## src/rtl/mem_stage.sv

```systemverilog
// mem_stage: MIPS memory-access stage. Runs one req/ack data-bus transaction per
// load/store, passes non-memory results through with one cycle of latency, and
// raises misalignment and bus-timeout exceptions.
module mem_stage #(
  parameter int unsigned TIMEOUT = 255
) (
  input  logic        clk,
  input  logic        rst_n,
  input  logic        in_valid,
  output logic        in_ready,
  input  logic [5:0]  opcode,
  input  logic [31:0] addr,
  input  logic [31:0] store_data,
  output logic        mem_req,
  output logic        mem_we,
  output logic [31:0] mem_addr,
  output logic [31:0] mem_wdata,
  output logic [3:0]  mem_wstrb,
  input  logic        mem_ack,
  input  logic [31:0] mem_rdata,
  output logic        wb_valid,
  output logic [31:0] wb_data,
  output logic        exc_valid,
  output logic [1:0]  exc_code,
  output logic [31:0] exc_addr
);

  localparam logic [5:0] OpLb  = 6'h20;
  localparam logic [5:0] OpLh  = 6'h21;
  localparam logic [5:0] OpLw  = 6'h23;
  localparam logic [5:0] OpLbu = 6'h24;
  localparam logic [5:0] OpLhu = 6'h25;
  localparam logic [5:0] OpSb  = 6'h28;
  localparam logic [5:0] OpSh  = 6'h29;
  localparam logic [5:0] OpSw  = 6'h2B;

  // Last BUS cycle count before giving up; mem_req stays high TIMEOUT cycles.
  localparam logic [15:0] CntLimit = 16'(TIMEOUT - 1);

  typedef enum logic [0:0] {StIdle, StBus} state_e;

  state_e      state_q;
  logic [15:0] cnt_q;
  logic [5:0]  op_q;
  logic [1:0]  off_q;
  logic [31:0] ea_q;

  logic        is_load, is_store, is_half, is_word, misalign;
  logic [3:0]  strb_d;
  logic [31:0] wdata_d;
  logic [31:0] rshift;
  logic [31:0] load_val;

  assign in_ready = (state_q == StIdle);

  // Decode the incoming opcode: access class, size, alignment and bus write fields.
  always_comb begin
    is_load  = 1'b0;
    is_store = 1'b0;
    is_half  = 1'b0;
    is_word  = 1'b0;
    strb_d   = 4'b0000;
    wdata_d  = 32'h0;
    case (opcode)
      OpLb, OpLbu: is_load = 1'b1;
      OpLh, OpLhu: begin
        is_load = 1'b1;
        is_half = 1'b1;
      end
      OpLw: begin
        is_load = 1'b1;
        is_word = 1'b1;
      end
      OpSb: begin
        is_store = 1'b1;
        strb_d   = 4'b0001 << addr[1:0];
        wdata_d  = {4{store_data[7:0]}};
      end
      OpSh: begin
        is_store = 1'b1;
        is_half  = 1'b1;
        strb_d   = 4'b0011 << addr[1:0];
        wdata_d  = {2{store_data[15:0]}};
      end
      OpSw: begin
        is_store = 1'b1;
        is_word  = 1'b1;
        strb_d   = 4'b1111;
        wdata_d  = store_data;
      end
      default: ;
    endcase
    misalign = (is_half && addr[0]) || (is_word && (addr[1:0] != 2'b00));
  end

  // Pick the addressed little-endian lane out of the read word and extend it.
  always_comb begin
    rshift = mem_rdata >> {off_q, 3'b000};
    case (op_q)
      OpLb:    load_val = {{24{rshift[7]}}, rshift[7:0]};
      OpLbu:   load_val = {24'h0, rshift[7:0]};
      OpLh:    load_val = {{16{rshift[15]}}, rshift[15:0]};
      OpLhu:   load_val = {16'h0, rshift[15:0]};
      default: load_val = mem_rdata;
    endcase
  end

  // Stage FSM with all outputs registered; wb/exc are single-cycle pulses.
  always_ff @(posedge clk or negedge rst_n) begin
    if (!rst_n) begin
      state_q   <= StIdle;
      cnt_q     <= 16'h0;
      op_q      <= 6'h0;
      off_q     <= 2'b00;
      ea_q      <= 32'h0;
      mem_req   <= 1'b0;
      mem_we    <= 1'b0;
      mem_addr  <= 32'h0;
      mem_wdata <= 32'h0;
      mem_wstrb <= 4'b0000;
      wb_valid  <= 1'b0;
      wb_data   <= 32'h0;
      exc_valid <= 1'b0;
      exc_code  <= 2'b00;
      exc_addr  <= 32'h0;
    end else begin
      wb_valid  <= 1'b0;
      exc_valid <= 1'b0;
      case (state_q)
        StIdle: begin
          if (in_valid) begin
            if (!(is_load || is_store)) begin
              wb_valid <= 1'b1;
              wb_data  <= addr;
            end else if (misalign) begin
              exc_valid <= 1'b1;
              exc_code  <= is_store ? 2'b10 : 2'b01;
              exc_addr  <= addr;
            end else begin
              state_q   <= StBus;
              cnt_q     <= 16'h0;
              op_q      <= opcode;
              off_q     <= addr[1:0];
              ea_q      <= addr;
              mem_req   <= 1'b1;
              mem_we    <= is_store;
              mem_addr  <= {addr[31:2], 2'b00};
              mem_wstrb <= strb_d;
              mem_wdata <= wdata_d;
            end
          end
        end
        StBus: begin
          // Ack takes priority over the timeout limit in the same cycle.
          if (mem_ack) begin
            state_q   <= StIdle;
            mem_req   <= 1'b0;
            mem_we    <= 1'b0;
            mem_wstrb <= 4'b0000;
            if (!mem_we) begin
              wb_valid <= 1'b1;
              wb_data  <= load_val;
            end
          end else if (cnt_q == CntLimit) begin
            state_q   <= StIdle;
            mem_req   <= 1'b0;
            mem_we    <= 1'b0;
            mem_wstrb <= 4'b0000;
            exc_valid <= 1'b1;
            exc_code  <= 2'b11;
            exc_addr  <= ea_q;
          end else begin
            cnt_q <= cnt_q + 16'h1;
          end
        end
        default: state_q <= StIdle;
      endcase
    end
  end

endmodule

```

## config.mk

```make
export PLATFORM = asap7
export DESIGN_NAME = mem_stage
export DESIGN_NICKNAME = d
export VERILOG_FILES = /design/src/rtl/mem_stage.sv
export SDC_FILE = /design/constraint.sdc
export NUM_CORES = 1
export LEC_CHECK = 0
export BUFFER_PORTS_ARGS = -buffer_cell BUFx4_ASAP7_75t_R
export CAP_MARGIN = 20
export CORE_UTILIZATION = 50
export CORNER = BC
export CTS_CLUSTER_DIAMETER = 8
export DETAILED_ROUTE_END_ITERATION = 10
export PLACE_DENSITY = 0.79
export RECOVER_POWER = 100
export SLEW_MARGIN = 20
export SYNTH_ARGS = -nofsm -noshare
export SYNTH_HDL_FRONTEND = slang
export SYNTH_SLANG_ARGS = --single-unit
```

## constraint.sdc

```tcl
# times in ps, capacitances in fF
create_clock -name clk -period 214 [get_ports clk]
set_input_delay 42.8 -clock clk [delete_from_list [all_inputs] [get_ports clk]]
set_output_delay 42.8 -clock clk [all_outputs]
set_load 0.5 [all_outputs]
```

## asap7_excerpts/config.mk

```make
# From asap7/config.mk (excerpt)
# The design's config.mk overrides what is set with ?=.
export DONT_USE_CELLS          = *x1p*_ASAP7* *xp*_ASAP7*
export DONT_USE_CELLS          += SDF* ICG*
export MIN_ROUTING_LAYER       ?= M2
export MIN_CLK_ROUTING_LAYER   ?= M4
export MAX_ROUTING_LAYER       ?= M7
```

## asap7_excerpts/tech.lef

```lef
# From asap7/lef/asap7_tech_1x_201209.lef (excerpt)
LAYER M2
  TYPE ROUTING ;
  DIRECTION HORIZONTAL ;
  WIDTH 0.018 ;
  PITCH 0.045 0.036 ;
END M2
LAYER M3
  TYPE ROUTING ;
  DIRECTION VERTICAL ;
  PITCH 0.036 ;
  WIDTH 0.018 ;
END M3
LAYER M4
  TYPE ROUTING ;
  DIRECTION HORIZONTAL ;
  PITCH 0.048 ;
  WIDTH 0.024 ;
END M4
LAYER M5
  TYPE ROUTING ;
  DIRECTION VERTICAL ;
  PITCH 0.048 ;
  WIDTH 0.024 ;
END M5
LAYER M6
  TYPE ROUTING ;
  DIRECTION HORIZONTAL ;
  PITCH 0.064 ;
  WIDTH 0.032 ;
END M6
LAYER M7
  TYPE ROUTING ;
  DIRECTION VERTICAL ;
  PITCH 0.064 ;
  WIDTH 0.032 ;
  TYPE ROUTING ;
  DIRECTION VERTICAL ;
END M7
# From asap7/lef/asap7sc7p5t_28_R_1x_220121a.lef (excerpt)
SITE asap7sc7p5t
  CLASS CORE ;
  SIZE 0.054 BY 0.270 ;
END asap7sc7p5t
```

## asap7_excerpts/setRC.tcl

```tcl
# From asap7/setRC.tcl (excerpt)
# kohm/um and fF/um, for estimates until the routed wires are extracted.
set_layer_rc -layer M2 -resistance 4.62311E-02 -capacitance 1.84542E-01
set_layer_rc -layer M3 -resistance 3.63251E-02 -capacitance 1.53955E-01
set_layer_rc -layer M4 -resistance 2.03083E-02 -capacitance 1.89434E-01
set_layer_rc -layer M5 -resistance 1.93005E-02 -capacitance 1.71593E-01
set_layer_rc -layer M6 -resistance 1.18619E-02 -capacitance 1.76146E-01
set_layer_rc -layer M7 -resistance 1.25311E-02 -capacitance 1.47030E-01
set_wire_rc -signal -resistance 3.23151E-02 -capacitance 1.73323E-01
set_wire_rc -clock -resistance 5.13971E-02 -capacitance 1.44549E-01
```

## asap7_excerpts/cells.lib

```liberty
/* An excerpt, not the whole library; the values are those that the flow read. It holds, for a
   selection of cell families, the type with the most instances after synthesis of run 1. It also
   covers part of the worst setup path after layout of run 1. Delay tables are given for some arcs
   of that path, cut to the rows and columns near its slews and loads. Units and nominal conditions,
   the same in each file, are given once. Everything else is left out. */
/* asap7/lib/NLDM/asap7sc7p5t_INVBUF_RVT_FF_nldm_220122.lib.gz */
library (asap7sc7p5t_INVBUF_RVT_FF_nldm_211120) {
  delay_model : table_lookup;
  capacitive_load_unit (1,ff);
  leakage_power_unit : "1pW";
  time_unit : "1ps";
  voltage_unit : "1V";
  input_threshold_pct_fall : 50;
  input_threshold_pct_rise : 50;
  nom_temperature : 0;
  nom_voltage : 0.77;
  output_threshold_pct_fall : 50;
  output_threshold_pct_rise : 50;
  slew_lower_threshold_pct_fall : 10;
  slew_lower_threshold_pct_rise : 10;
  slew_upper_threshold_pct_fall : 90;
  slew_upper_threshold_pct_rise : 90;
  operating_conditions (PVT_0P77V_0C) {
    process : 1;
    temperature : 0;
    voltage : 0.77;
  }
  lu_table_template (delay_template_7x7_x1) {
    variable_1 : input_net_transition;
    variable_2 : total_output_net_capacitance;
  }
  cell (BUFx2_ASAP7_75t_R) {
    area : 0.0729;
    leakage_power () {
      value : 86.9786;
    }
    pin (Y) {
      direction : output;
      function : "A";
    }
    pin (A) {
      direction : input;
      capacitance : 0.577042;
      rise_capacitance : 0.577042;
      fall_capacitance : 0.576706;
    }
  }
  cell (BUFx6f_ASAP7_75t_R) {
    area : 0.1458;
    pin (Y) {
      direction : output;
      function : "A";
      timing () {
        related_pin : "A";
        timing_sense : positive_unate;
        timing_type : combinational;
        cell_rise (delay_template_7x7_x1) {
          index_1 ("5, 10, 20, 40");
          index_2 ("2.88, 5.76, 11.52, 23.04");
          values ( \
            "11.1796, 12.8783, 15.8158, 21.211", \
            "12.7552, 14.4453, 17.3573, 22.7503", \
            "15.2904, 17.0001, 19.9247, 25.3504", \
            "18.7636, 20.5212, 23.5191, 28.9429" \
          );
        }
      }
    }
    pin (A) {
      direction : input;
      capacitance : 1.33316;
      rise_capacitance : 1.33316;
      fall_capacitance : 1.32962;
    }
  }
  cell (INVx1_ASAP7_75t_R) {
    area : 0.04374;
    leakage_power () {
      value : 32.6162;
    }
    pin (Y) {
      direction : output;
      function : "!A";
    }
    pin (A) {
      direction : input;
      capacitance : 0.683716;
      rise_capacitance : 0.683678;
      fall_capacitance : 0.683716;
    }
  }
}
/* asap7/lib/NLDM/asap7sc7p5t_OA_RVT_FF_nldm_211120.lib.gz */
library (asap7sc7p5t_OA_RVT_FF_nldm_211120) {
  lu_table_template (delay_template_7x7_x1) {
    variable_1 : input_net_transition;
    variable_2 : total_output_net_capacitance;
  }
  cell (OA21x2_ASAP7_75t_R) {
    area : 0.10206;
    pin (Y) {
      direction : output;
      function : "(A1 * B) + (A2 * B)";
      timing () {
        related_pin : "A1";
        timing_sense : positive_unate;
        timing_type : combinational;
        cell_rise (delay_template_7x7_x1) {
          index_1 ("10, 20");
          index_2 ("1.44, 2.88");
          values ( \
            "17.2546, 19.8084", \
            "20.0816, 22.6091" \
          );
        }
      }
    }
    pin (A1) {
      direction : input;
      capacitance : 0.618357;
      rise_capacitance : 0.61012;
      fall_capacitance : 0.618357;
    }
    pin (A2) {
      direction : input;
      capacitance : 0.64849;
      rise_capacitance : 0.64849;
      fall_capacitance : 0.648421;
    }
    pin (B) {
      direction : input;
      capacitance : 0.636321;
      rise_capacitance : 0.636321;
      fall_capacitance : 0.629252;
    }
  }
}
/* asap7/lib/NLDM/asap7sc7p5t_SIMPLE_RVT_FF_nldm_211120.lib.gz */
library (asap7sc7p5t_SIMPLE_RVT_FF_nldm_250407) {
  lu_table_template (delay_template_7x7) {
    variable_1 : input_net_transition;
    variable_2 : total_output_net_capacitance;
  }
  cell (NAND2x2_ASAP7_75t_R) {
    area : 0.1458;
    pin (Y) {
      direction : output;
      function : "(!A) + (!B)";
      timing () {
        related_pin : "B";
        timing_sense : negative_unate;
        timing_type : combinational;
        cell_rise (delay_template_7x7) {
          index_1 ("10, 20, 40");
          index_2 ("2.88, 5.76");
          values ( \
            "10.0419, 14.0515", \
            "12.9648, 17.418", \
            "17.103, 22.9483" \
          );
        }
      }
    }
    pin (A) {
      direction : input;
      capacitance : 2.09909;
      rise_capacitance : 2.09909;
      fall_capacitance : 2.03619;
    }
    pin (B) {
      direction : input;
      capacitance : 2.22176;
      rise_capacitance : 2.21795;
      fall_capacitance : 2.22176;
    }
  }
  cell (OR4x2_ASAP7_75t_R) {
    area : 0.11664;
    pin (Y) {
      direction : output;
      function : "(A) + (B) + (C) + (D)";
      timing () {
        related_pin : "A";
        timing_sense : positive_unate;
        timing_type : combinational;
        cell_fall (delay_template_7x7) {
          index_1 ("5, 10, 20");
          index_2 ("2.88, 5.76, 11.52");
          values ( \
            "31.1941, 36.4404, 45.0127", \
            "32.2239, 37.4677, 46.0599", \
            "34.8224, 40.0703, 48.6542" \
          );
        }
      }
      timing () {
        related_pin : "C";
        timing_sense : positive_unate;
        timing_type : combinational;
        cell_fall (delay_template_7x7) {
          index_1 ("20, 40");
          index_2 ("1.44, 2.88");
          values ( \
            "33.772, 37.0467", \
            "37.1491, 40.4303" \
          );
        }
      }
    }
    pin (A) {
      direction : input;
      capacitance : 0.656953;
      rise_capacitance : 0.656953;
      fall_capacitance : 0.655805;
    }
    pin (B) {
      direction : input;
      capacitance : 0.61397;
      rise_capacitance : 0.602273;
      fall_capacitance : 0.61397;
    }
    pin (C) {
      direction : input;
      capacitance : 0.611683;
      rise_capacitance : 0.599487;
      fall_capacitance : 0.611683;
    }
    pin (D) {
      direction : input;
      capacitance : 0.629715;
      rise_capacitance : 0.616013;
      fall_capacitance : 0.629715;
    }
  }
  cell (OR5x1_ASAP7_75t_R) {
    area : 0.11664;
    pin (Y) {
      direction : output;
      function : "(A) + (B) + (C) + (D) + (E)";
      timing () {
        related_pin : "C";
        timing_sense : positive_unate;
        timing_type : combinational;
        cell_fall (delay_template_7x7) {
          index_1 ("10, 20");
          index_2 ("1.44, 2.88");
          values ( \
            "33.8577, 39.0094", \
            "35.6496, 40.7989" \
          );
        }
      }
    }
    pin (A) {
      direction : input;
      capacitance : 0.56734;
      rise_capacitance : 0.56734;
      fall_capacitance : 0.565436;
    }
    pin (B) {
      direction : input;
      capacitance : 0.522478;
      rise_capacitance : 0.511084;
      fall_capacitance : 0.522478;
    }
    pin (C) {
      direction : input;
      capacitance : 0.520474;
      rise_capacitance : 0.508527;
      fall_capacitance : 0.520474;
    }
    pin (D) {
      direction : input;
      capacitance : 0.52088;
      rise_capacitance : 0.508005;
      fall_capacitance : 0.52088;
    }
    pin (E) {
      direction : input;
      capacitance : 0.561649;
      rise_capacitance : 0.547954;
      fall_capacitance : 0.561649;
    }
  }
}
/* asap7/lib/NLDM/asap7sc7p5t_SEQ_RVT_FF_nldm_220123.lib */
library (asap7sc7p5t_SEQ_RVT_FF_nldm_220123) {
  lu_table_template (delay_template_7x7) {
    variable_1 : input_net_transition;
    variable_2 : total_output_net_capacitance;
  }
  cell (DFFASRHQNx1_ASAP7_75t_R) {
    area : 0.37908;
    leakage_power () {
      value : 190.671;
    }
    pin (QN) {
      direction : output;
      function : "IQN";
      timing () {
        related_pin : "CLK";
        timing_sense : non_unate;
        timing_type : rising_edge;
        cell_fall (delay_template_7x7) {
          index_1 ("10, 20");
          index_2 ("1.44, 2.88");
          values ( \
            "41.9779, 48.2945", \
            "44.7739, 51.0991" \
          );
        }
      }
    }
    pin (CLK) {
      direction : input;
      capacitance : 0.503152;
      rise_capacitance : 0.503152;
      fall_capacitance : 0.502958;
    }
    pin (D) {
      direction : input;
      capacitance : 0.623429;
      rise_capacitance : 0.623429;
      fall_capacitance : 0.620511;
    }
    pin (RESETN) {
      direction : input;
      capacitance : 0.802909;
      rise_capacitance : 0.802909;
      fall_capacitance : 0.800303;
    }
    pin (SETN) {
      direction : input;
      capacitance : 1.16446;
      rise_capacitance : 1.16211;
      fall_capacitance : 1.16446;
    }
    ff (IQN,IQNN) {
      clear : "!SETN";
      clocked_on : "CLK";
      next_state : "!D";
      preset : "!RESETN";
    }
  }
}
```

======== The excerpt's cells in the synthesized netlist of run 1 ========
instances and area
  cell                           number  total area (um^2)
  INVx1                          205     8.967
  DFFASRHQNx1                    161     61.032
  BUFx2                          92      6.707
  OA21x2                         69      7.042
  OR5x1                          5       0.583
  OR4x2                          2       0.233
  BUFx6f                         1       0.146
  NAND2x2                        1       0.146
  types not in the excerpt (25)  483     52.269
  all cells                      1,019   137.125

======== Cell delays on the worst setup path of the routed design of run 1 ========
With extracted wires. A load is pins plus wire; the timer also models wire resistance, so a delay can differ from the table's value at that load.
launch
  kind .................................... register -> register
  clock arrival at the launching flip-flop .. 62.0 ps
arcs
  cell         pins     transitions  wire delay to the input (ps)  input slew (ps)  fanout  load (fF)  arc delay (ps)  arrival at the output (ps)
  DFFASRHQNx1  CLK->QN  rise->fall   0.0                           12.4             2       1.66       43.5            105.5
  OR4x2        C->Y     fall->fall   0.1                           20.5             2       1.42       33.8            139.4
  OR5x1        C->Y     fall->fall   0.1                           11.7             2       1.99       36.0            175.5
  OR4x2        A->Y     fall->fall   0.3                           18.7             3       4.43       37.2            213.0
  NAND2x2      B->Y     fall->rise   0.3                           20.8             3       3.59       14.2            227.5
  BUFx6f       A->Y     rise->rise   0.2                           22.7             2       4.63       16.4            244.0
  BUFx6f       A->Y     rise->rise   0.9                           9.5              5       6.28       13.3            258.3
  OA21x2       A1->Y    rise->rise   3.0                           13.9             1       0.96       17.5            278.8
end of the path
  data arrival time ....................... 278.9 ps
  required time ........................... 262.0 ps
  setup slack ............................. -16.9 ps

==> run summary, run 1 <==
DETAILED ROUTING
-----------------------------------------------------------------------------------------------
Via density per instance .........................................................         7.18
Via Count ........................................................................        11300
Drt first pass iters .............................................................            4
DRC errors left ..................................................................            0
Number of DRC violations after detailed-routing iteration 0 ......................          348
Count of nets left with antenna violations after detail routing ..................            0
M2 WL ............................................................................      1180 µm
Routed length on M4 ..............................................................       405 µm
Wirelength per Cell ..............................................................      2.24 µm
Final wirelength .................................................................      3550 µm
M3 WL post-DR ....................................................................      1740 µm

SETUP PATH
-----------------------------------------------------------------------------------------------
Length in cells of the worst reg-to-reg path .....................................            7
Slowest stage cell, crit path ....................................................  DFFASRHQNx1
CP max FO ........................................................................            5
Largest incremental delay on the critical path ...................................        44 ps
Startpoint of the worst-slack reg-to-reg timing path .............................     cnt_q[4]
Launching element type of the critical path ......................................         flop
Series of cell instances along the critical path ................................. OR4x2, OR5x1, OR4x2, NAND2x2, BUFx6f, BUFx6f, OA21x2
Endpoint of the worst-slack reg-to-reg timing path ............................... exc_addr[20]
Reg2Reg Setup Slack ..............................................................       -17 ps
Critical path capture point type .................................................         flop
WP data arrival ..................................................................       279 ps
Worst endpoint required time .....................................................       262 ps
Startpoint-to-endpoint class of the critical path ................................      reg2reg

FLOORPLAN
-----------------------------------------------------------------------------------------------
Site row count ...................................................................           61
Placeable core region ............................................................      272 µm²
Starting utilization of the core area ............................................        50.4%
Die Height .......................................................................      18.6 µm
Top-level port count .............................................................          245
Total die area ...................................................................      344 µm²
Die X ............................................................................      18.6 µm

STA
-----------------------------------------------------------------------------------------------
Fin crit share ...................................................................         108%
Worst Max-Slew Pin Slew ..........................................................       148 ps
Hold Violations, Final ...........................................................            0
Min Clock Period, post-route .....................................................       231 ps
Final max-slew violation count ...................................................            0
Clock Skew .......................................................................      4.45 ps
PnR worst setup slack ............................................................     -16.9 ps
Max Fclk .........................................................................     4.33 GHz
Setup repair after global routing missed its margin ..............................         true
Final setup violating endpoints ..................................................           47
Relative slew margins ............................................................        53.7%

PLACE
-----------------------------------------------------------------------------------------------
Placed Instances .................................................................         1518
Final GP Congestion ..............................................................        0.582
Number of buffers inserted by port buffering .....................................          242
Detailed-placement wirelength estimate ...........................................      2670 µm
Area of placed instances .........................................................      173 µm²

CLOCKING
-----------------------------------------------------------------------------------------------
Depth of the CTS H-tree ..........................................................            4
Clock Root Buffer ................................................................        BUFx4
Clock Sink Count .................................................................          161
Clock tree buffer depth ..........................................................            2
Number of clock buffers inserted by TritonCTS ....................................           17
CTS tree .........................................................................        built
Insertion delay to the later sink of the worst-skew pair .........................        64 ps
Clock input transition at the sequential cells of the worst setup and hold paths .        14 ps

FINISH
-----------------------------------------------------------------------------------------------
Commonest cells after routing, fill and taps aside ............................... BUFx4 (242), INVx1 (203), DFFASRHQNx1 (161), TIEHIx1 (161), AO21x1 (76)
Area of all placed cells without fillers .........................................      180 µm²
Area grow syn2layout .............................................................        31.4%
Total inserted antenna cells .....................................................            0
Final Net Count ..................................................................         1552
Fraction of layout instances using a drive strength above 1 ......................        34.9%
Filler-free cell count of the finished design ....................................         1581
Most frequent standard cell in the layout excluding fill and tap cells ...........        BUFx4

GLOBAL ROUTING
-----------------------------------------------------------------------------------------------
Vias in the first global route ...................................................        10000
Pin count of the biggest net entering global routing .............................           61
First-pass GRT wire length .......................................................      5270 µm
Global routing usage summed across all routing layers ............................        12.0%
Global-route congestion overflow total ...........................................            0

OUTCOME
-----------------------------------------------------------------------------------------------
Violated checks .................................................................. setup timing
Run status ....................................................................... complete, but fails checks

YOSYS
-----------------------------------------------------------------------------------------------
Cell variety after synth .........................................................           33
Synth async-reset ratio ..........................................................         100%
Post-synthesis sequential area ratio .............................................        44.5%
Mean cell area of the mapped netlist .............................................    0.135 µm²
Cell area after technology mapping ...............................................      137 µm²
Count of mapped cells out of synthesis ...........................................         1019
Synthesis-stage register bit count ...............................................          161
Primary FF master, synth .........................................................  DFFASRHQNx1
Number of warnings issued by yosys ...............................................            1

POWER
-----------------------------------------------------------------------------------------------
Total net switching power ........................................................    0.00126 W
P_leak ...........................................................................      93.2 nW
P_int ............................................................................    0.00265 W
Comb power frac ..................................................................        37.8%
Power density normalized to cell area ............................................ 21700 nW/µm²
Switching share of power .........................................................        32.3%
Share of power burned in registers ...............................................        37.1%
Maximum resistive drop on vdd ....................................................      9760 µV
Clock share of power .............................................................        25.1%

HOLD PATH
-----------------------------------------------------------------------------------------------
Hold Path Origin ................................................................. mem_rdata[23]
Tightest Hold Check Type .........................................................       in2reg
Sink of the worst hold path ......................................................  wb_data[23]
Hold Path Stages .................................................................            3

FLOW RUN
-----------------------------------------------------------------------------------------------
Maximum Capacitance Violations ...................................................            0

-- per-layer routing --
metal | vias up | track usage [%] | share of wire [%]
M1 | 4073 | - | -
M2 | 6163 | 26.9 | 33
M3 | 917 | 24.4 | 49
M4 | 196 | 2.86 | 11
M5 | 0 | 4.78 | 6.2
M6 | 0 | 0 | 0
M7 | - | 0 | 0
-- synthesized netlist by cell type (3+ instances only) --
cell type	count	area share [%]
INVx1	205	6.5
DFFASRHQNx1	161	45
BUFx2	92	4.9
AO21x1	76	4.8
NOR2x1	74	4.7
OA21x2	69	5.1
AO221x1	49	5.2
NAND2x1	49	3.1
AND2x2	38	2.4
AND3x1	35	2.2
AOI221x1	32	4.8
OR3x1	23	1.5
OAI21x1	22	1.9
AOI21x1	20	1.7
OA211x2	13	1.1
OR4x1	11	0.82
AO22x1	10	0.96
AOI211x1	7	0.89
OR5x1	5	0.43
BUFx3	4	0.26
OAI22x1	4	0.43
AND4x1	3	0.22
OR2x2	3	0.19
-- state kept, by name (all words and copies together) (netlist names) --
register	flops
cnt_q	16
ea_q	32
exc_addr	32
exc_code	2
exc_valid	1
mem_req	1
mem_wdata	32
mem_we	1
mem_wstrb	4
op_q	6
state_q	1
wb_data	32
wb_valid	1
-- critical path, delay by kind of cell (launching register included) --
kind	cells	cell delay, ps
flops	1	44
compound gates	1	17
simple gates	4	121
buf+inv	2	30
-- per-stage QoR --
stage          util [%]  setup TNS, ps  worst slack [ps]  hold WS, ps  power, W
3_5_place_dp       63.5           -511             -11.0         38.7   0.00293
5_1_grt            66.2           -735             -20.1         2.91   0.00403
4_1_cts            65.5          -48.5             -3.93         2.42   0.00391
3_3_place_gp       63.5           -411             -8.66         38.4   0.00292
2_1_floorplan         -           -700             -22.8         25.9   0.00232
6_report           66.2           -506             -16.9         5.01   0.00391
-- power by group through the flow --
stage	registers (W)	clock network, W	logic (W)
after global routing	0.00146	0.00102	0.00154
final	0.00145	0.000981	0.00148
after detailed placement	0.00147	0	0.00146
after floorplan	0.00145	0	0.000868
after global placement	0.00147	0	0.00145
after CTS	0.00145	0.000990	0.00147
-- how the worst max path moves through the flow --
stage,from,slack (ps),to,cells past startpoint
3_3_place_gp,opcode[0],-9,ea_q[14],8
2_1_floorplan,cnt_q[6],-23,exc_addr[10],6
5_1_grt,cnt_q[4],-20,exc_addr[20],7
6_report,cnt_q[4],-17,exc_addr[20],7
3_5_place_dp,opcode[1],-11,ea_q[11],8
4_1_cts,cnt_q[5],-4,exc_addr[20],6
-- logic make-up after synthesis --
family          synth area share [%]
flops                           44.5
buf+inv                         11.9
compound gates                  27.2
other cells                   0.0638
simple gates                    16.3
-- area by class of cell --
class / count / area [µm²]
Tie cell: 163 / 7.13
Clock buffer: 21 / 3.76
Inverter: 205 / 9.00
Fill cell: 1434 / 91.9
Sequential cell: 161 / 61.0
Multi-Input combinational cell: 553 / 59.8
Timing Repair Buffer: 345 / 35.0
Clock inverter: 11 / 0.991
Tap cell: 122 / 3.56
-- what timing repair did --
action	CTS	global route
setup endpoints to repair	29	64
hold buffers	9	1
pin swaps	0	22
endpoints found under the hold margin	43	2
cloned	0	5
setup buffers	1	15
gates resized for setup	1	21
(Power assumes the default switching activity.)
==> run 2, diff against run 1 <==
--- a/config.mk
+++ b/config.mk
@@ -11,7 +11,8 @@
 export CORNER = BC
 export CTS_CLUSTER_DIAMETER = 8
 export DETAILED_ROUTE_END_ITERATION = 10
-export PLACE_DENSITY = 0.79
+export GPL_TIMING_DRIVEN = 0
+export PLACE_DENSITY = 0.77
 export RECOVER_POWER = 100
 export SLEW_MARGIN = 20
 export SYNTH_ARGS = -nofsm -noshare
==> run 2 against run 1 <==
The flow still finishes with violations (setup timing). Routed wire length up 7.3%. Non-clock buffer count grew 42. Largest power group unchanged. Fmax down 3.4%. Critical endpoint is now exc_addr[0]. Largest cell class unchanged. Cell area increased by 2.8%. Critical path depth fell by 1. Register-to-register slack worse by 8 ps. Worst hold slack lost 1.8 ps.
==> run summary, run 2 (synthesis results as in run 1) <==
OUTCOME
-----------------------------------------------------------------------------------------------
Run status ....................................................................... complete, but fails checks   unchanged
Violated checks .................................................................. setup timing   unchanged

CLOCKING
-----------------------------------------------------------------------------------------------
Clock Sink Count .................................................................          161   unchanged
Insertion delay to the later sink of the worst-skew pair .........................        65 ps   was 64 ps
Depth of the CTS H-tree ..........................................................            4   unchanged
Clock input transition at the sequential cells of the worst setup and hold paths .        15 ps   was 14 ps
Number of clock buffers inserted by TritonCTS ....................................           17   unchanged
Clock Root Buffer ................................................................        BUFx4   unchanged
Clock tree buffer depth ..........................................................            2   unchanged
CTS tree .........................................................................        built   unchanged

GLOBAL ROUTING
-----------------------------------------------------------------------------------------------
Global routing usage summed across all routing layers ............................        13.1%   was 12.0%
Pin count of the biggest net entering global routing .............................           62   was 61
Vias in the first global route ...................................................        10500   was 10000
First-pass GRT wire length .......................................................      5700 µm   was 5270 µm
Global-route congestion overflow total ...........................................            0   unchanged

HOLD PATH
-----------------------------------------------------------------------------------------------
Hold Path Origin ................................................................. mem_rdata[23]   unchanged
Tightest Hold Check Type .........................................................       in2reg   unchanged
Hold Path Stages .................................................................            3   unchanged
Sink of the worst hold path ......................................................  wb_data[23]   unchanged

SETUP PATH
-----------------------------------------------------------------------------------------------
Endpoint of the worst-slack reg-to-reg timing path ...............................  exc_addr[0]   was exc_addr[20]
WP data arrival ..................................................................       288 ps   was 279 ps
Length in cells of the worst reg-to-reg path .....................................            6   was 7
CP max FO ........................................................................           10   was 5
Startpoint of the worst-slack reg-to-reg timing path .............................     cnt_q[6]   was cnt_q[4]
Startpoint-to-endpoint class of the critical path ................................      reg2reg   unchanged
Reg2Reg Setup Slack ..............................................................       -25 ps   was -17 ps
Worst endpoint required time .....................................................       262 ps   about the same
Critical path capture point type .................................................         flop   unchanged
Launching element type of the critical path ......................................         flop   unchanged

STA
-----------------------------------------------------------------------------------------------
Total negative slack .............................................................      -805 ps   was -506 ps
Relative slew margins ............................................................        30.1%   was 53.7%
Clock Skew .......................................................................      4.78 ps   was 4.45 ps
PnR worst setup slack ............................................................     -25.2 ps   was -16.9 ps
Min Clock Period, post-route .....................................................       239 ps   was 231 ps
Max Fclk .........................................................................     4.18 GHz   was 4.33 GHz
Final max-slew violation count ...................................................            0   unchanged
Worst Max-Slew Pin Slew ..........................................................       224 ps   was 148 ps
Hold Violations, Final ...........................................................            0   unchanged
Setup repair after global routing missed its margin ..............................         true   unchanged
Final setup violating endpoints ..................................................           77   was 47
Fin crit share ...................................................................         112%   was 108%

FINISH
-----------------------------------------------------------------------------------------------
Fraction of layout instances using a drive strength above 1 ......................        36.9%   was 34.9%
Most frequent standard cell in the layout excluding fill and tap cells ...........        BUFx4   unchanged
Final Net Count ..................................................................         1595   was 1552
Commonest cells after routing, fill and taps aside ............................... BUFx4 (243), INVx1 (202), DFFASRHQNx1 (161), TIEHIx1 (161), BUFx2 (89)   was BUFx4 (242), INVx1 (203), DFFASRHQNx1 (161), TIEHIx1 (161), AO21x1 (76)
Area grow syn2layout .............................................................        35.1%   was 31.4%
Filler-free cell count of the finished design ....................................         1624   was 1581
Fillers ..........................................................................         1479   was 1434
Final standard cell utilization of the core ......................................        68.1%   was 66.2%
Total inserted antenna cells .....................................................            0   unchanged

FLOORPLAN
-----------------------------------------------------------------------------------------------
Site row count ...................................................................           61   unchanged
Total die area ...................................................................      344 µm²   unchanged
Starting utilization of the core area ............................................        50.4%   unchanged
Placeable core region ............................................................      272 µm²   unchanged
Top-level port count .............................................................          245   unchanged
Die Height .......................................................................      18.6 µm   unchanged
Die X ............................................................................      18.6 µm   unchanged

DETAILED ROUTING
-----------------------------------------------------------------------------------------------
Via density per instance .........................................................         7.16   was 7.18
Number of DRC violations after detailed-routing iteration 0 ......................          362   was 348
Final wirelength .................................................................      3810 µm   was 3550 µm
Drt first pass iters .............................................................            5   was 4
Wirelength per Cell ..............................................................      2.34 µm   was 2.24 µm
Via Count ........................................................................        11600   was 11300
DRC errors left ..................................................................            0   unchanged
Count of nets left with antenna violations after detail routing ..................            0   unchanged

POWER
-----------------------------------------------------------------------------------------------
Power consumption ................................................................    0.00401 W   was 0.00391 W
P_leak ...........................................................................      96.8 nW   was 93.2 nW
Maximum resistive drop on vdd ....................................................      8670 µV   was 9760 µV
Power density normalized to cell area ............................................ 21700 nW/µm²   about the same

PLACE
-----------------------------------------------------------------------------------------------
Final GP Congestion ..............................................................        0.583   was 0.582
Number of buffers inserted by port buffering .....................................          242   unchanged
Placed Instances .................................................................         1546   was 1518
Detailed-placement wirelength estimate ...........................................      2880 µm   was 2670 µm

FLOW RUN
-----------------------------------------------------------------------------------------------
Maximum Capacitance Violations ...................................................            0   unchanged

[run 2: critical path: stages, from the launching register on]
cell,delay [ps]
DFFASRHQNx1,45
OR4x2,35
OR5x1,34
OR4x2,41
NAND2x2,22
BUFx6f,21
OA21x2,18
[run 2: timing repair]
| action | in CTS | in global routing |
|---|---|---|
| hold buffers | 9 | 1 |
| endpoints found under the hold margin | 28 | 1 |
| setup buffers | 17 | 11 |
| pin swaps | 8 | 9 |
| gates cloned | 1 | 9 |
| resized for setup | 22 | 45 |
| endpoints found under the setup margin | 156 | 123 |
[run 2: through the flow]
| stage | setup slack [ps] | area [µm²] | hold WS [ps] |
|---|---|---|---|
| 6_report | -25.2 | 185 | 3.20 |
| 5_1_grt | -28.4 | 185 | 0.382 |
| 4_1_cts | -28.5 | 182 | 1.68 |
| 3_5_place_dp | -49.8 | 173 | 38.6 |
| 3_3_place_gp | -49.5 | 173 | 38.1 |
| 2_1_floorplan | -22.8 | 144 | 25.9 |
[run 2: routing by layer]
metal,vias to the layer above,global-route usage [%],routed length [µm]
M3,981,24.8,1760
M1,4160,-,-
M4,196,3.46,491
M7,-,0,0
M6,0,0,0
M2,6290,30.7,1270
M5,2,6.16,281
[run 2: final cells by class]
type                            count  area (µm²)  area share [%]
Timing Repair Buffer              291        29.2            15.8
Multi-Input combinational cell    554        60.0            32.4
Buffer                             96        9.10            4.91
Clock inverter                     14        2.70            1.46
Sequential cell                   161        61.0            32.9
Inverter                          205        9.03            4.87
Tap cell                          122        3.56            1.92
Tie cell                          163        7.13            3.85
Clock buffer                       18        3.44            1.86
[run 2: worst max-delay path by stage]
stage	endpoint	cells after the start	slack [ps]	start
floorplan	exc_addr[10]	6	-23	cnt_q[6]
detailed placement	exc_addr[27]	6	-50	cnt_q[6]
global route	exc_addr[2]	6	-28	cnt_q[6]
global placement	exc_addr[30]	6	-50	cnt_q[6]
finish	exc_addr[0]	6	-25	cnt_q[6]
CTS	exc_addr[0]	6	-28	cnt_q[6]
[run 2: power breakdown]
part	leakage [nW]	total (W)	switching, W	internal [W]
registers	18.6	0.00145	0.000152	0.00130
clock network	4.41	0.00102	0.000525	0.000499
logic	73.9	0.00154	0.000663	0.000877
total	96.8	0.00401	0.00134	0.00267
==> run 3, diff against run 2 <==
--- a/config.mk
+++ b/config.mk
@@ -5,7 +5,7 @@
 export SDC_FILE = /design/constraint.sdc
 export NUM_CORES = 1
 export LEC_CHECK = 0
-export BUFFER_PORTS_ARGS = -buffer_cell BUFx4_ASAP7_75t_R
+export BUFFER_PORTS_ARGS = -buffer_cell BUFx2_ASAP7_75t_R
 export CAP_MARGIN = 20
 export CORE_UTILIZATION = 50
 export CORNER = BC
==> run 3 against run 2 <==
The flow still finishes with violations (setup timing). Combinational power is 10% lower. Worst setup slack got worse by 1.9 ps. Sequential power about the same. Largest power group is now registers. Clock-buffer cell count grew 2.
==> run summary, run 3 (synthesis results as in run 1) <==
GLOBAL ROUTING
-----------------------------------------------------------------------------------------------
Pin count of the biggest net entering global routing .............................           61   was 62
Vias in the first global route ...................................................        10400   was 10500
First-pass GRT wire length .......................................................      5580 µm   was 5700 µm
Global-route congestion overflow total ...........................................            0   unchanged
Global routing usage summed across all routing layers ............................        12.8%   was 13.1%

DETAILED ROUTING
-----------------------------------------------------------------------------------------------
Drt first pass iters .............................................................            4   was 5
Routed length on M4 ..............................................................       504 µm   was 491 µm
Via density per instance .........................................................         7.14   was 7.16
Via Count ........................................................................        11700   was 11600
Number of DRC violations after detailed-routing iteration 0 ......................          372   was 362
Count of nets left with antenna violations after detail routing ..................            0   unchanged
Wirelength per Cell ..............................................................      2.31 µm   was 2.34 µm
Final wirelength .................................................................      3790 µm   was 3810 µm
M2 WL ............................................................................      1270 µm   about the same
M3 WL post-DR ....................................................................      1780 µm   was 1760 µm
DRC errors left ..................................................................            0   unchanged

FLOORPLAN
-----------------------------------------------------------------------------------------------
Site row count ...................................................................           61   unchanged
Die X ............................................................................      18.6 µm   unchanged
Starting utilization of the core area ............................................        50.4%   unchanged
Placeable core region ............................................................      272 µm²   unchanged
Total die area ...................................................................      344 µm²   unchanged
Die Height .......................................................................      18.6 µm   unchanged
Top-level port count .............................................................          245   unchanged

POWER
-----------------------------------------------------------------------------------------------
Maximum resistive drop on vdd ....................................................      9450 µV   was 8670 µV
Share of power burned in registers ...............................................        37.4%   was 36.1%
Switching share of power .........................................................        33.9%   was 33.4%
P_int ............................................................................    0.00256 W   was 0.00267 W
Power density normalized to cell area ............................................ 21600 nW/µm²   was 21700 nW/µm²
Comb power frac ..................................................................        35.8%   was 38.4%
Total net switching power ........................................................    0.00131 W   was 0.00134 W
P_leak ...........................................................................      90.4 nW   was 96.8 nW
Clock share of power .............................................................        26.8%   was 25.5%

SETUP PATH
-----------------------------------------------------------------------------------------------
Worst endpoint required time .....................................................       262 ps   about the same
Startpoint-to-endpoint class of the critical path ................................      reg2reg   unchanged
Critical path capture point type .................................................         flop   unchanged
Launching element type of the critical path ......................................         flop   unchanged
WP data arrival ..................................................................       289 ps   was 288 ps
Length in cells of the worst reg-to-reg path .....................................            6   unchanged
CP max FO ........................................................................            6   was 10

CLOCKING
-----------------------------------------------------------------------------------------------
Number of clock buffers inserted by TritonCTS ....................................           17   unchanged
Clock Root Buffer ................................................................        BUFx4   unchanged
Clock Sink Count .................................................................          161   unchanged
Insertion delay to the later sink of the worst-skew pair .........................        65 ps   about the same
Depth of the CTS H-tree ..........................................................            4   unchanged
Clock input transition at the sequential cells of the worst setup and hold paths .        17 ps   was 15 ps
CTS tree .........................................................................        built   unchanged
Clock tree buffer depth ..........................................................            2   unchanged

FINISH
-----------------------------------------------------------------------------------------------
Area grow syn2layout .............................................................        30.7%   was 35.1%
Commonest cells after routing, fill and taps aside ............................... BUFx2 (337), INVx1 (202), DFFASRHQNx1 (161), TIEHIx1 (161), AO21x1 (76)   was BUFx4 (243), INVx1 (202), DFFASRHQNx1 (161), TIEHIx1 (161), BUFx2 (89)
Final Net Count ..................................................................         1613   was 1595
Most frequent standard cell in the layout excluding fill and tap cells ...........        BUFx2   was BUFx4
Fillers ..........................................................................         1495   was 1479
Final standard cell utilization of the core ......................................        65.9%   was 68.1%
Fraction of layout instances using a drive strength above 1 ......................        37.5%   was 36.9%
Total inserted antenna cells .....................................................            0   unchanged

PLACE
-----------------------------------------------------------------------------------------------
Number of buffers inserted by port buffering .....................................          242   unchanged
Worst-case setup slack after placement ...........................................     -47.4 ps   was -49.8 ps
Final GP Congestion ..............................................................        0.583   about the same
Detailed-placement wirelength estimate ...........................................      2810 µm   was 2880 µm

STA
-----------------------------------------------------------------------------------------------
Clock Skew .......................................................................      5.01 ps   was 4.78 ps
Relative slew margins ............................................................        29.3%   was 30.1%
Max Fclk .........................................................................     4.15 GHz   was 4.18 GHz
Fin crit share ...................................................................         113%   was 112%
Total negative slack .............................................................      -887 ps   was -805 ps
PnR worst setup slack ............................................................     -27.1 ps   was -25.2 ps
Min Clock Period, post-route .....................................................       241 ps   was 239 ps
Worst Max-Slew Pin Slew ..........................................................       226 ps   was 224 ps
Final max-slew violation count ...................................................            0   unchanged
Final setup violating endpoints ..................................................           68   was 77
Hold Violations, Final ...........................................................            0   unchanged
Setup repair after global routing missed its margin ..............................         true   unchanged

HOLD PATH
-----------------------------------------------------------------------------------------------
Tightest Hold Check Type .........................................................       in2reg   unchanged
Hold Path Stages .................................................................            3   unchanged

OUTCOME
-----------------------------------------------------------------------------------------------
Run status ....................................................................... complete, but fails checks   unchanged
Violated checks .................................................................. setup timing   unchanged

FLOW RUN
-----------------------------------------------------------------------------------------------
Maximum Capacitance Violations ...................................................            0   unchanged

## run 3: changes by cell type in the layout (fill, tap and decap cells not counted), sizes merged
cell and delta:
CKINVDC -4, INV +2, NAND2 +1, BUF +19
## run 3: per-stage QoR
step	cells	hold slack (ps)	total power (W)	cell area (µm²)
floorplan	1180	25.9	0.00232	144
global placement	1544	38.1	0.00277	166
detailed placement	1546	38.6	0.00278	166
CTS	1611	0.266	0.00384	175
global route	1642	0.327	0.00398	179
finish	1642	1.82	0.00387	179
## run 3: critical path, cell delays in order (launching register included)
cell and delay [ps]:
DFFASRHQNx1 45, OR4x2 35, OR5x1 31, OR4x2 41, NAND2x2 28, BUFx6f 21
OA21x2 17
## run 3: path summary, 6_finish.rpt
path                                     from          end  slack [ps]
worst max-delay path                 cnt_q[4]  exc_addr[0]         -27
worst min-delay path            mem_rdata[27]  wb_data[27]           2
worst max register to register       cnt_q[4]  exc_addr[0]         -27
worst min register to register     wb_data[0]   wb_data[0]          39
max in group asynchronous               rst_n  wb_data[16]          48
min in group asynchronous               rst_n     cnt_q[4]          15
## run 3: routing by layer
metal,track usage [%],vias up,part of all wire [%]
M1,-,4197,-
M2,30.1,6346,33
M3,24.7,983,47
M4,3.42,195,13
M5,5.42,0,6.4
M6,0,0,0
M7,0,-,0
## run 3: what timing repair did
item | 4_1_cts | 5_1_grt
resized for setup | 25 | 47
setup endpoints to repair | 147 | 139
endpoints found under the hold margin | 22 | 4
setup buffers | 15 | 20
hold buffers | 16 | 3
gates cloned | 4 | 9
pin swaps | 6 | 15
## run 3: power by group through the flow
| stage | Sequential [W] | Clock [W] | Combinational, W |
|---|---|---|---|
| floorplan | 0.00145 | 0 | 0.000868 |
| global placement | 0.00148 | 0 | 0.00130 |
| detailed placement | 0.00147 | 0 | 0.00131 |
| CTS | 0.00145 | 0.00104 | 0.00135 |
| global route | 0.00146 | 0.00107 | 0.00145 |
| finish | 0.00145 | 0.00104 | 0.00138 |
## run 3: final cells by class
type                       instances  area, µm²  area share, %
buffer                            96       9.00           5.02
clock buffer                      20       3.89           2.17
clock inverter                    12       1.56          0.870
inverter                         205       9.04           5.04
multi-input combinational        555       60.1           33.6
sequential                       161       61.0           34.1
tap                              122       3.56           1.99
tie                              163       7.13           3.98
timing repair buffer             308       23.9           13.3
